<file path="src/rtl/fnd_digit_decoder.sv">
// fnd_digit_decoder
// Scan-side decoder for a multiplexed 7-segment display. It registers the scan
// index from the digit-select counter and drives the active-low common lines
// and the active-low {dp,g,f,e,d,c,b,a} bus for the addressed digit.
// New digit sets arrive through a valid/ready handshake into a shadow buffer.
// The shadow buffer is promoted to the displayed buffer only at a frame
// boundary, so a frame never mixes old and new digits.
// A frame counter drives the blink phase for the per-digit dp blink.
//
// Optional build macro: FND_LZ_BLANK_EN enables leading-zero blanking of the
// displayed value. Digit 0 is never blanked. Without the macro every digit is
// always decoded.
//
// Handshake: a transfer happens on a rising clk edge where load_valid and
// load_ready are both 1. After a transfer load_ready stays 0 until the shadow
// buffer is promoted. The source must hold load_valid and the load_* data
// stable until the transfer happens. Inputs offered while load_ready is 0 are
// ignored.

module fnd_digit_decoder #(
  parameter int NUM_DIGITS   = 4,
  parameter int SEL_WIDTH    = 2,
  parameter int BLINK_FRAMES = 64
) (
  input  logic                    clk,
  input  logic                    reset,
  input  logic [SEL_WIDTH-1:0]    digit_sel,
  input  logic                    load_valid,
  output logic                    load_ready,
  input  logic [4*NUM_DIGITS-1:0] load_digits,
  input  logic [NUM_DIGITS-1:0]   load_dp,
  input  logic [NUM_DIGITS-1:0]   load_blink,
  output logic [NUM_DIGITS-1:0]   fnd_com,
  output logic [7:0]              fnd_data,
  output logic                    frame_done
);

  localparam int CNT_W = (BLINK_FRAMES > 1) ? $clog2(BLINK_FRAMES) : 1;

  // Shadow buffer occupancy.
  typedef enum logic {
    SH_EMPTY = 1'b0,
    SH_FULL  = 1'b1
  } sh_state_t;

  sh_state_t sh_state_q, sh_state_d;

  // Scan index pipeline.
  logic [SEL_WIDTH-1:0] sel_q, sel_d;
  logic [SEL_WIDTH-1:0] sel_prev_q, sel_prev_d;

  // Shadow and displayed digit buffers.
  logic [4*NUM_DIGITS-1:0] shadow_digits_q, shadow_digits_d;
  logic [NUM_DIGITS-1:0]   shadow_dp_q, shadow_dp_d;
  logic [NUM_DIGITS-1:0]   shadow_blink_q, shadow_blink_d;
  logic [4*NUM_DIGITS-1:0] disp_digits_q, disp_digits_d;
  logic [NUM_DIGITS-1:0]   disp_dp_q, disp_dp_d;
  logic [NUM_DIGITS-1:0]   disp_blink_q, disp_blink_d;

  // Blink timing.
  logic [CNT_W-1:0] frame_cnt_q, frame_cnt_d;
  logic             phase_q, phase_d;

  // Registered display outputs.
  logic [NUM_DIGITS-1:0] com_q, com_d;
  logic [7:0]            data_q, data_d;
  logic                  frame_done_q, frame_done_d;

  logic                  boundary;
  logic [NUM_DIGITS-1:0] lz_mask;

  // Hex nibble to active-low segment pattern, dp off.
  function automatic logic [7:0] hex_to_seg(input logic [3:0] v);
    logic [7:0] s;
    s = 8'hFF;
    case (v)
      4'h0: s = 8'hC0;
      4'h1: s = 8'hF9;
      4'h2: s = 8'hA4;
      4'h3: s = 8'hB0;
      4'h4: s = 8'h99;
      4'h5: s = 8'h92;
      4'h6: s = 8'h82;
      4'h7: s = 8'hF8;
      4'h8: s = 8'h80;
      4'h9: s = 8'h90;
      4'hA: s = 8'h88;
      4'hB: s = 8'h83;
      4'hC: s = 8'hC6;
      4'hD: s = 8'hA1;
      4'hE: s = 8'h86;
      4'hF: s = 8'h8E;
      default: s = 8'hFF;
    endcase
    return s;
  endfunction

  // A frame starts when the scan index returns to 0 from any other slot.
  assign boundary = (sel_q == '0) && (sel_prev_q != '0);

  // Scan index pipeline: sel_q follows digit_sel, sel_prev_q follows sel_q.
  always_comb begin
    sel_d      = digit_sel;
    sel_prev_d = sel_q;
  end

  // Shadow-buffer FSM: capture on handshake, promote at a frame boundary.
  always_comb begin
    sh_state_d      = sh_state_q;
    shadow_digits_d = shadow_digits_q;
    shadow_dp_d     = shadow_dp_q;
    shadow_blink_d  = shadow_blink_q;
    disp_digits_d   = disp_digits_q;
    disp_dp_d       = disp_dp_q;
    disp_blink_d    = disp_blink_q;
    load_ready      = 1'b0;
    case (sh_state_q)
      SH_EMPTY: begin
        load_ready = 1'b1;
        // A capture on a boundary cycle waits for the next boundary.
        if (load_valid) begin
          shadow_digits_d = load_digits;
          shadow_dp_d     = load_dp;
          shadow_blink_d  = load_blink;
          sh_state_d      = SH_FULL;
        end
      end
      SH_FULL: begin
        if (boundary) begin
          disp_digits_d = shadow_digits_q;
          disp_dp_d     = shadow_dp_q;
          disp_blink_d  = shadow_blink_q;
          sh_state_d    = SH_EMPTY;
        end
      end
      default: sh_state_d = SH_EMPTY;
    endcase
  end

  // Frame counter and blink phase, advanced once per frame boundary.
  always_comb begin
    frame_cnt_d = frame_cnt_q;
    phase_d     = phase_q;
    if (boundary) begin
      if (frame_cnt_q == CNT_W'(BLINK_FRAMES - 1)) begin
        frame_cnt_d = '0;
        phase_d     = ~phase_q;
      end else begin
        frame_cnt_d = frame_cnt_q + CNT_W'(1);
      end
    end
  end

`ifdef FND_LZ_BLANK_EN
  // Leading-zero mask: a digit is blanked when it and all digits above it are 0.
  always_comb begin
    logic zero_above;
    lz_mask    = '0;
    zero_above = 1'b1;
    for (int i = NUM_DIGITS - 1; i >= 1; i--) begin
      zero_above = zero_above && (disp_digits_d[4*i +: 4] == 4'd0);
      lz_mask[i] = zero_above;
    end
  end
`else
  assign lz_mask = '0;
`endif

  // Output decode. It uses the buffer and phase that take effect on this edge,
  // so digit 0 of a frame already shows the promoted value and the new phase.
  always_comb begin
    com_d        = '1;
    data_d       = 8'hFF;
    frame_done_d = boundary;
    for (int i = 0; i < NUM_DIGITS; i++) begin
      if (sel_q == SEL_WIDTH'(i)) begin
        com_d[i] = 1'b0;
        data_d   = lz_mask[i] ? 8'hFF : hex_to_seg(disp_digits_d[4*i +: 4]);
        if (disp_dp_d[i] && (!disp_blink_d[i] || !phase_d)) begin
          data_d[7] = 1'b0;
        end
      end
    end
  end

  // Scan pipeline, blink state and output registers.
  always_ff @(posedge clk) begin
    if (reset) begin
      sel_q        <= '0;
      sel_prev_q   <= '0;
      frame_cnt_q  <= '0;
      phase_q      <= 1'b0;
      com_q        <= '1;
      data_q       <= 8'hFF;
      frame_done_q <= 1'b0;
    end else begin
      sel_q        <= sel_d;
      sel_prev_q   <= sel_prev_d;
      frame_cnt_q  <= frame_cnt_d;
      phase_q      <= phase_d;
      com_q        <= com_d;
      data_q       <= data_d;
      frame_done_q <= frame_done_d;
    end
  end

  // Shadow and displayed buffers; reset drops any pending shadow load.
  always_ff @(posedge clk) begin
    if (reset) begin
      sh_state_q      <= SH_EMPTY;
      shadow_digits_q <= '0;
      shadow_dp_q     <= '0;
      shadow_blink_q  <= '0;
      disp_digits_q   <= '0;
      disp_dp_q       <= '0;
      disp_blink_q    <= '0;
    end else begin
      sh_state_q      <= sh_state_d;
      shadow_digits_q <= shadow_digits_d;
      shadow_dp_q     <= shadow_dp_d;
      shadow_blink_q  <= shadow_blink_d;
      disp_digits_q   <= disp_digits_d;
      disp_dp_q       <= disp_dp_d;
      disp_blink_q    <= disp_blink_d;
    end
  end

  assign fnd_com    = com_q;
  assign fnd_data   = data_q;
  assign frame_done = frame_done_q;

endmodule

</file>
<file path="config.mk">
export PLATFORM = ihp-sg13g2
export DESIGN_NAME = fnd_digit_decoder
export DESIGN_NICKNAME = d
export VERILOG_FILES = /design/src/rtl/fnd_digit_decoder.sv
export SDC_FILE = /design/constraint.sdc
export NUM_CORES = 1
export LEC_CHECK = 0
export ABC_AREA = 1
export BUFFER_PORTS_ARGS = -buffer_cell sg13g2_buf_2
export CORE_MARGIN = 35
export CORE_UTILIZATION = 59
export CTS_CLUSTER_SIZE = 7
export DETAILED_ROUTE_END_ITERATION = 6
export PLACE_DENSITY_LB_ADDON = 0.15
export SYNTH_ARGS = -nofsm -noshare
export SYNTH_HDL_FRONTEND = slang
export SYNTH_SLANG_ARGS = --single-unit
export TNS_END_PERCENT = 20
</file>
<file path="constraint.sdc">
create_clock -name clk -period 1.68 [get_ports clk]
set_input_delay 0.168 -clock clk [delete_from_list [all_inputs] [get_ports clk]]
set_output_delay 0.168 -clock clk [all_outputs]
set_load 0.02 [all_outputs]
</file>
==> results of run 1 <==
## where the power goes
part	internal (mW)	switching [mW]	total, mW
Clock	0.730	0.475	1.21
Combinational	0.159	0.223	0.382
Sequential	2.44	0.0276	2.46
Total	3.33	0.726	4.05
## worst min-delay path by stage
| stage | end | depth (start not counted) | slack [ns] | start |
|---|---|---|---|---|
| floorplan | sel_prev_d[0]$_SDFF_PP0_ | 1 | 0.26 | digit_sel[0] |
| global placement | disp_dp_q[3]$_SDFF_PP0_ | 2 | 0.28 | disp_dp_q[3]$_SDFF_PP0_ |
| detailed placement | disp_dp_q[3]$_SDFF_PP0_ | 2 | 0.29 | disp_dp_q[3]$_SDFF_PP0_ |
| CTS | shadow_digits_q[6]$_SDFFE_PP0P_ | 3 | 0.002 | load_digits[6] |
| global route | sh_state_q$_SDFF_PP0_ | 3 | 0.06 | load_valid |
| finish | sh_state_q$_SDFF_PP0_ | 3 | 0.06 | load_valid |
## layout make-up
cell class / instances / area, µm² / share of cell area
Tie cell: 73 / 530 / 0.0585
Clock inverter: 7 / 38.1 / 0.00421
Sequential cell: 73 / 3580 / 0.395
Multi-Input combinational cell: 339 / 2960 / 0.327
Clock buffer: 17 / 392 / 0.0433
Inverter: 63 / 365 / 0.0403
Timing Repair Buffer: 114 / 1190 / 0.131
## logic make-up (layout without fill, tap and decap cells)
logic type,count (synthesis),count (layout),share of synthesized area
AOI/OAI and AO/OA,108,108,0.139
DFF,73,73,0.497
buffers and inverters,93,201,0.0913
xor gates and xnor gates,1,1,0.00202
and+or+nand+nor,230,230,0.270
other,1,73,0.00101
## flip-flops by register name (all words and copies together), names as in the netlist
| name | count |
|---|---|
| disp_digits_q | 16 |
| disp_blink_q | 4 |
| fnd_com | 4 |
| sel_prev_d | 2 |
| shadow_blink_q | 4 |
| frame_cnt_q | 6 |
| fnd_data | 8 |
| disp_dp_q | 4 |
| sel_prev_q | 2 |
| shadow_digits_q | 16 |
| shadow_dp_q | 4 |
| phase_q | 1 |
| frame_done | 1 |
| sh_state_q | 1 |
## per-stage QoR
stage / power (mW) / utilization / setup TNS [ns]
6_report: 4.05 / 0.775 / 0
5_1_grt: 4.18 / 0.775 / -0.0168
3_3_place_gp: 2.80 / 0.691 / 0
4_1_cts: 4.05 / 0.764 / 0
3_5_place_dp: 2.81 / 0.691 / 0
2_1_floorplan: 2.71 / - / 0
## layer usage
metal	wire length, µm	GRT usage	vias up	share of wire
Metal1	-	-	1967	-
Metal2	8210	0.160	1629	0.56
Metal3	5750	0.0862	138	0.39
Metal4	700	0.00145	2	0.048
Metal5	7	0	-	0.00048
## timing repair
item	CTS	global route
endpoints found under the hold margin	26	1
gates resized for setup	0	8
hold buffers	26	1
setup endpoints to repair	0	7
setup buffers	0	12
## worst max-delay path, cell delays in order, from the launching register on
cell and delay (ns):
dfrbpq_1 0.21, nor2_2 0.10, nand2_2 0.09, nor2_2 0.13, buf_2 0.15, nand2b_1 0.08, o21ai_1 0.07, buf_2 0.15
inv_2 0.06, nand3_1 0.07, nand3_1 0.08, and2_1 0.09, nor3_1 0.10, nand2_1 0.06
## cells in the final DEF (no fill, tap or decap), types with 2 or more instances in the layout
cell type,count
dfrbpq_1,73
tiehi,73
nand2_1,64
nor2_1,63
inv_1,60
o21ai_1,56
buf_2,54
a21oi_1,44
buf_1,32
dlygate4sd3_1,27
nand2b_1,22
nand3_1,22
buf_8,17
nand2_2,12
nand4_1,10
nor3_1,10
inv_2,9
nand3b_1,8
a22oi_1,7
nor2b_1,6
nor2_2,6
and2_1,3
and3_1,2
## cells in the mapped netlist, types with 2 or more instances
| master | count | area share |
|---|---|---|
| o21ai_1 | 56 | 0.071 |
| nand2_1 | 64 | 0.065 |
| nor2_1 | 64 | 0.065 |
| nand3_1 | 22 | 0.028 |
| nor3_1 | 10 | 0.013 |
| nand3b_1 | 8 | 0.014 |
| buf_2 | 9 | 0.011 |
| nand2b_1 | 22 | 0.028 |
| inv_1 | 54 | 0.041 |
| a21oi_1 | 44 | 0.055 |
| and2_1 | 4 | 0.0050 |
| buf_4 | 6 | 0.012 |
| buf_1 | 14 | 0.014 |
| nand2_2 | 12 | 0.018 |
| dfrbpq_1 | 73 | 0.50 |
| a22oi_1 | 7 | 0.011 |
| nor2_2 | 5 | 0.0076 |
| and3_1 | 2 | 0.0035 |
| nor2b_1 | 6 | 0.0076 |
| inv_2 | 8 | 0.0081 |
| nand4_1 | 10 | 0.015 |
==> run metrics, run 1 <==
Clock Tree Root buf_4; maximum VDD drop 6.11 mV; final wirelength 14.7 mm; Die Y-Extent 180 µm; RSZ-0062 raised after global routing yes; Initial Util 0.616; Max Clk Rate 641 MHz; Worst Reg2Reg Path Length in Cells 13; post-DP HPWL 10.8 mm; CP Capture Point fnd_data[6]$_SDFF_PP1_; Core ar. 0.0117 mm²; detailed-route via count 3736; Remaining DRCs 0; final worst path period need 1.56 ns; reg2reg start sel_prev_d[0]$_SDFF_PP0_; status complete, but fails checks; Least-Margin Pin Slew 0.337 ns; crit path DAT 1.78 ns; Layout Skew 0.00849 ns; vias in the first global route 3626; final hold vios 0; Fillers 539; top fanout value on the critical path 7; PD cells 448 mW/mm²; first-iteration detailed-routing DRC count 135; Avg Cell Area, Syn 14.2 µm²; total track usage 0.0599; Ports 43; Port Buffers 42; CP Launch Type flop; initial antenna violation count 0; nets@finish 710; CTS clk-pin slew, worst paths 0.03 ns; Layout Cells excl Fill 686; CTS tree built; global route overflow 0; failing checks fanout limit; Post-Syn Area 0.00720 mm²; Die W 180 µm; clock sink total 73; RD Place Congestion 0.513; Hold/Removal Path Class in2reg; Setup WS post-layout 0.119 ns; Worst EP required 1.90 ns; pre-CTS setup slack 0.0569 ns; hold slack 0.0572 ns; Clock Latency Late Sink 0.34 ns; Mapped Cells 506; largest net degree at the start of global routing 17; sequential share of the synthesized area 0.497; design area 0.00905 mm²; DIE AREA 0.0326 mm²; fin crit share 0.929; Finish-stage setup viols 0; Inst Count DP 623; RR Endpoint fnd_data[6]$_SDFF_PP1_; yosys warns 1; count of cell types in the netlist 27; Rel. slew slack 0.865; Max Root-Sink Buffers 2; max-slew violation count 0; crit path from sel_prev_d[0]$_SDFF_PP0_; DR vias/cell 5.45; pins over their fanout limit 1; layout cell share with drive strength beyond 1 0.150; tap cells 0; Max Cap Viol 0; Synth-to-Final Area Change 25.7%; Pre-antenna DRT Iters 4; Final ANT Viol Nets 0; Pleak 215 nW; register bit total from synthesis 73; first-pass GRT wire length 22.9 mm; Placed Area 0.00807 mm²; Antenna diodes 0; crit path capture type flop; WS Path Type reg2reg; number of H-tree levels 4; Site Rows 28; CTS Buf Count 17; Main synth FF type dfrbpq_1; Reg2Reg Setup Slack 0.12 ns; Avg WL per Cell 21.4 µm
Power figures use the tool's default switching activity.
==> run 2: changes to the inputs <==
Settings changed: CORE_UTILIZATION 59 to 60, CTS_BUF_LIST from default to sg13g2_buf_4 sg13g2_buf_8.
==> run 2 against run 1 <==
  * Largest power group unchanged
  * Combinational power hardly changed
  * Fmax decreased by 1.4%
  * The run still ends with fanout limit unresolved
  * Clock skew shrank 0.0033 ns
  * Critical path depth down 2
  * Sequential power about the same
  * Die area is 1.0% lower
==> run metrics, run 2 (synthesized netlist as in run 1, its figures left out) <==
post-DP HPWL 11.0 mm; crit path capture type flop; clock sink total 73; Inst Count DP 633; initial antenna violation count 0; DIE AREA 0.0322 mm²; largest net degree at the start of global routing 17; vias in the first global route 3718; max-slew violation count 0; Site Rows 28; total track usage 0.0625; Remaining DRCs 0; CP Launch Type flop; CTS tree built; Avg WL per Cell 21.4 µm; first-pass GRT wire length 23.0 mm; failing checks fanout limit; top fanout value on the critical path 7; detailed-route via count 3810; Hold/Removal Path Class in2reg; Layout Skew 0.00514 ns; Pre-antenna DRT Iters 5; Finish-stage setup viols 0; crit path DAT 1.80 ns; WS Path Type reg2reg; area occupied by multi-input gates 0.00297 mm²; Antenna diodes 0; Max Cap Viol 0; Max Root-Sink Buffers 2; number of H-tree levels 4; Die W 180 µm; status complete, but fails checks; Setup TNS 0 ns; PD cells 446 mW/mm²; nets@finish 716; Rel. slew slack 0.864; fin crit share 0.943; layout cell share with drive strength beyond 1 0.145; DR vias/cell 5.51; Clock Latency Late Sink 0.33 ns; Initial Util 0.621; Fillers 505; Layout Cells excl Fill 692; CTS Buf Count 17; Final ANT Viol Nets 0; pins over their fanout limit 1; final worst path period need 1.58 ns; tap cells 0; Synth-to-Final Area Change 26.1%; CTS clk-pin slew, worst paths 0.03 ns; Port Buffers 42; RSZ-0062 raised after global routing yes; first-iteration detailed-routing DRC count 185; Max Clk Rate 632 MHz; Die Y-Extent 180 µm; RD Place Congestion 0.503; Least-Margin Pin Slew 0.342 ns; final hold vios 0; Reg area 0.00358 mm²; final wirelength 14.8 mm; Core ar. 0.0116 mm²; Pleak 210 nW; Clock Tree Root buf_4; global route overflow 0; Ports 43; maximum VDD drop 4.06 mV; Worst EP required 1.89 ns; commonest non-fill, non-tap cells in the layout dfrbpq_1 (73), tiehi (73), nor2_1 (63), nand2_1 (63), inv_1 (59); total power 4.05 mW
[run 2: worst max-delay path, cell delays in order, from the launching register on]
cell      delay (ns)
dfrbpq_1        0.21
nor2_2          0.11
nand2_2         0.09
nor2_2          0.15
buf_1           0.15
o21ai_1         0.20
inv_2           0.10
nand2_1         0.12
o21ai_1         0.07
a21oi_1         0.08
nor3_1          0.11
nand2_1         0.06
[run 2: final timing paths]
path | endpoint | cells past startpoint | start | slack, ns
min | shadow_dp_q[3]$_SDFFE_PP0P_ | 3 | load_dp[3] | 0.02
max reg2reg | fnd_data[6]$_SDFF_PP1_ | 11 | sel_prev_d[1]$_SDFF_PP0_ | 0.1
min reg2reg | disp_dp_q[3]$_SDFF_PP0_ | 2 | disp_dp_q[3]$_SDFF_PP0_ | 0.30
max | fnd_data[6]$_SDFF_PP1_ | 11 | sel_prev_d[1]$_SDFF_PP0_ | 0.1
[run 2: routing by layer]
metal | routed length, µm | vias up | track usage
Metal1 | - | 1977 | -
Metal2 | 8170 | 1690 | 0.167
Metal3 | 5810 | 141 | 0.0904
Metal4 | 837 | 2 | 0.00139
Metal5 | 6 | - | 0
[run 2: cell type report]
cell class / instances / area share
clock inverters: 7 / 0.00420
clock buffers: 17 / 0.0432
multi-input cells: 339 / 0.327
inverters: 63 / 0.0404
flip-flops and latches: 73 / 0.394
repair buffers: 120 / 0.133
tie cells: 73 / 0.0584
[run 2: where the power goes]
group	internal, mW	switching, mW
Combinational	0.157	0.226
Clock	0.729	0.467
Sequential	2.44	0.0290
Total	3.32	0.722
[run 2: metrics by stage]
step	utilization	instance area (µm²)	setup WS, ns	hold slack [ns]
after global routing	0.783	9070	-0.0238	0.00426
after floorplan	-	7720	0.360	0.258
after detailed placement	0.703	8150	-0.0117	0.296
after global placement	0.703	8150	0.0291	0.289
final	0.783	9070	0.0965	0.0161
after CTS	0.774	8970	0.0496	0.00333
[run 2: what timing repair did]
item	4_1_cts	5_1_grt
pin swaps	1	6
setup buffers	2	9
endpoints found under the hold margin	23	1
endpoints found under the setup margin	1	7
gates resized for setup	0	9
cloned	0	0
hold buffers	23	1
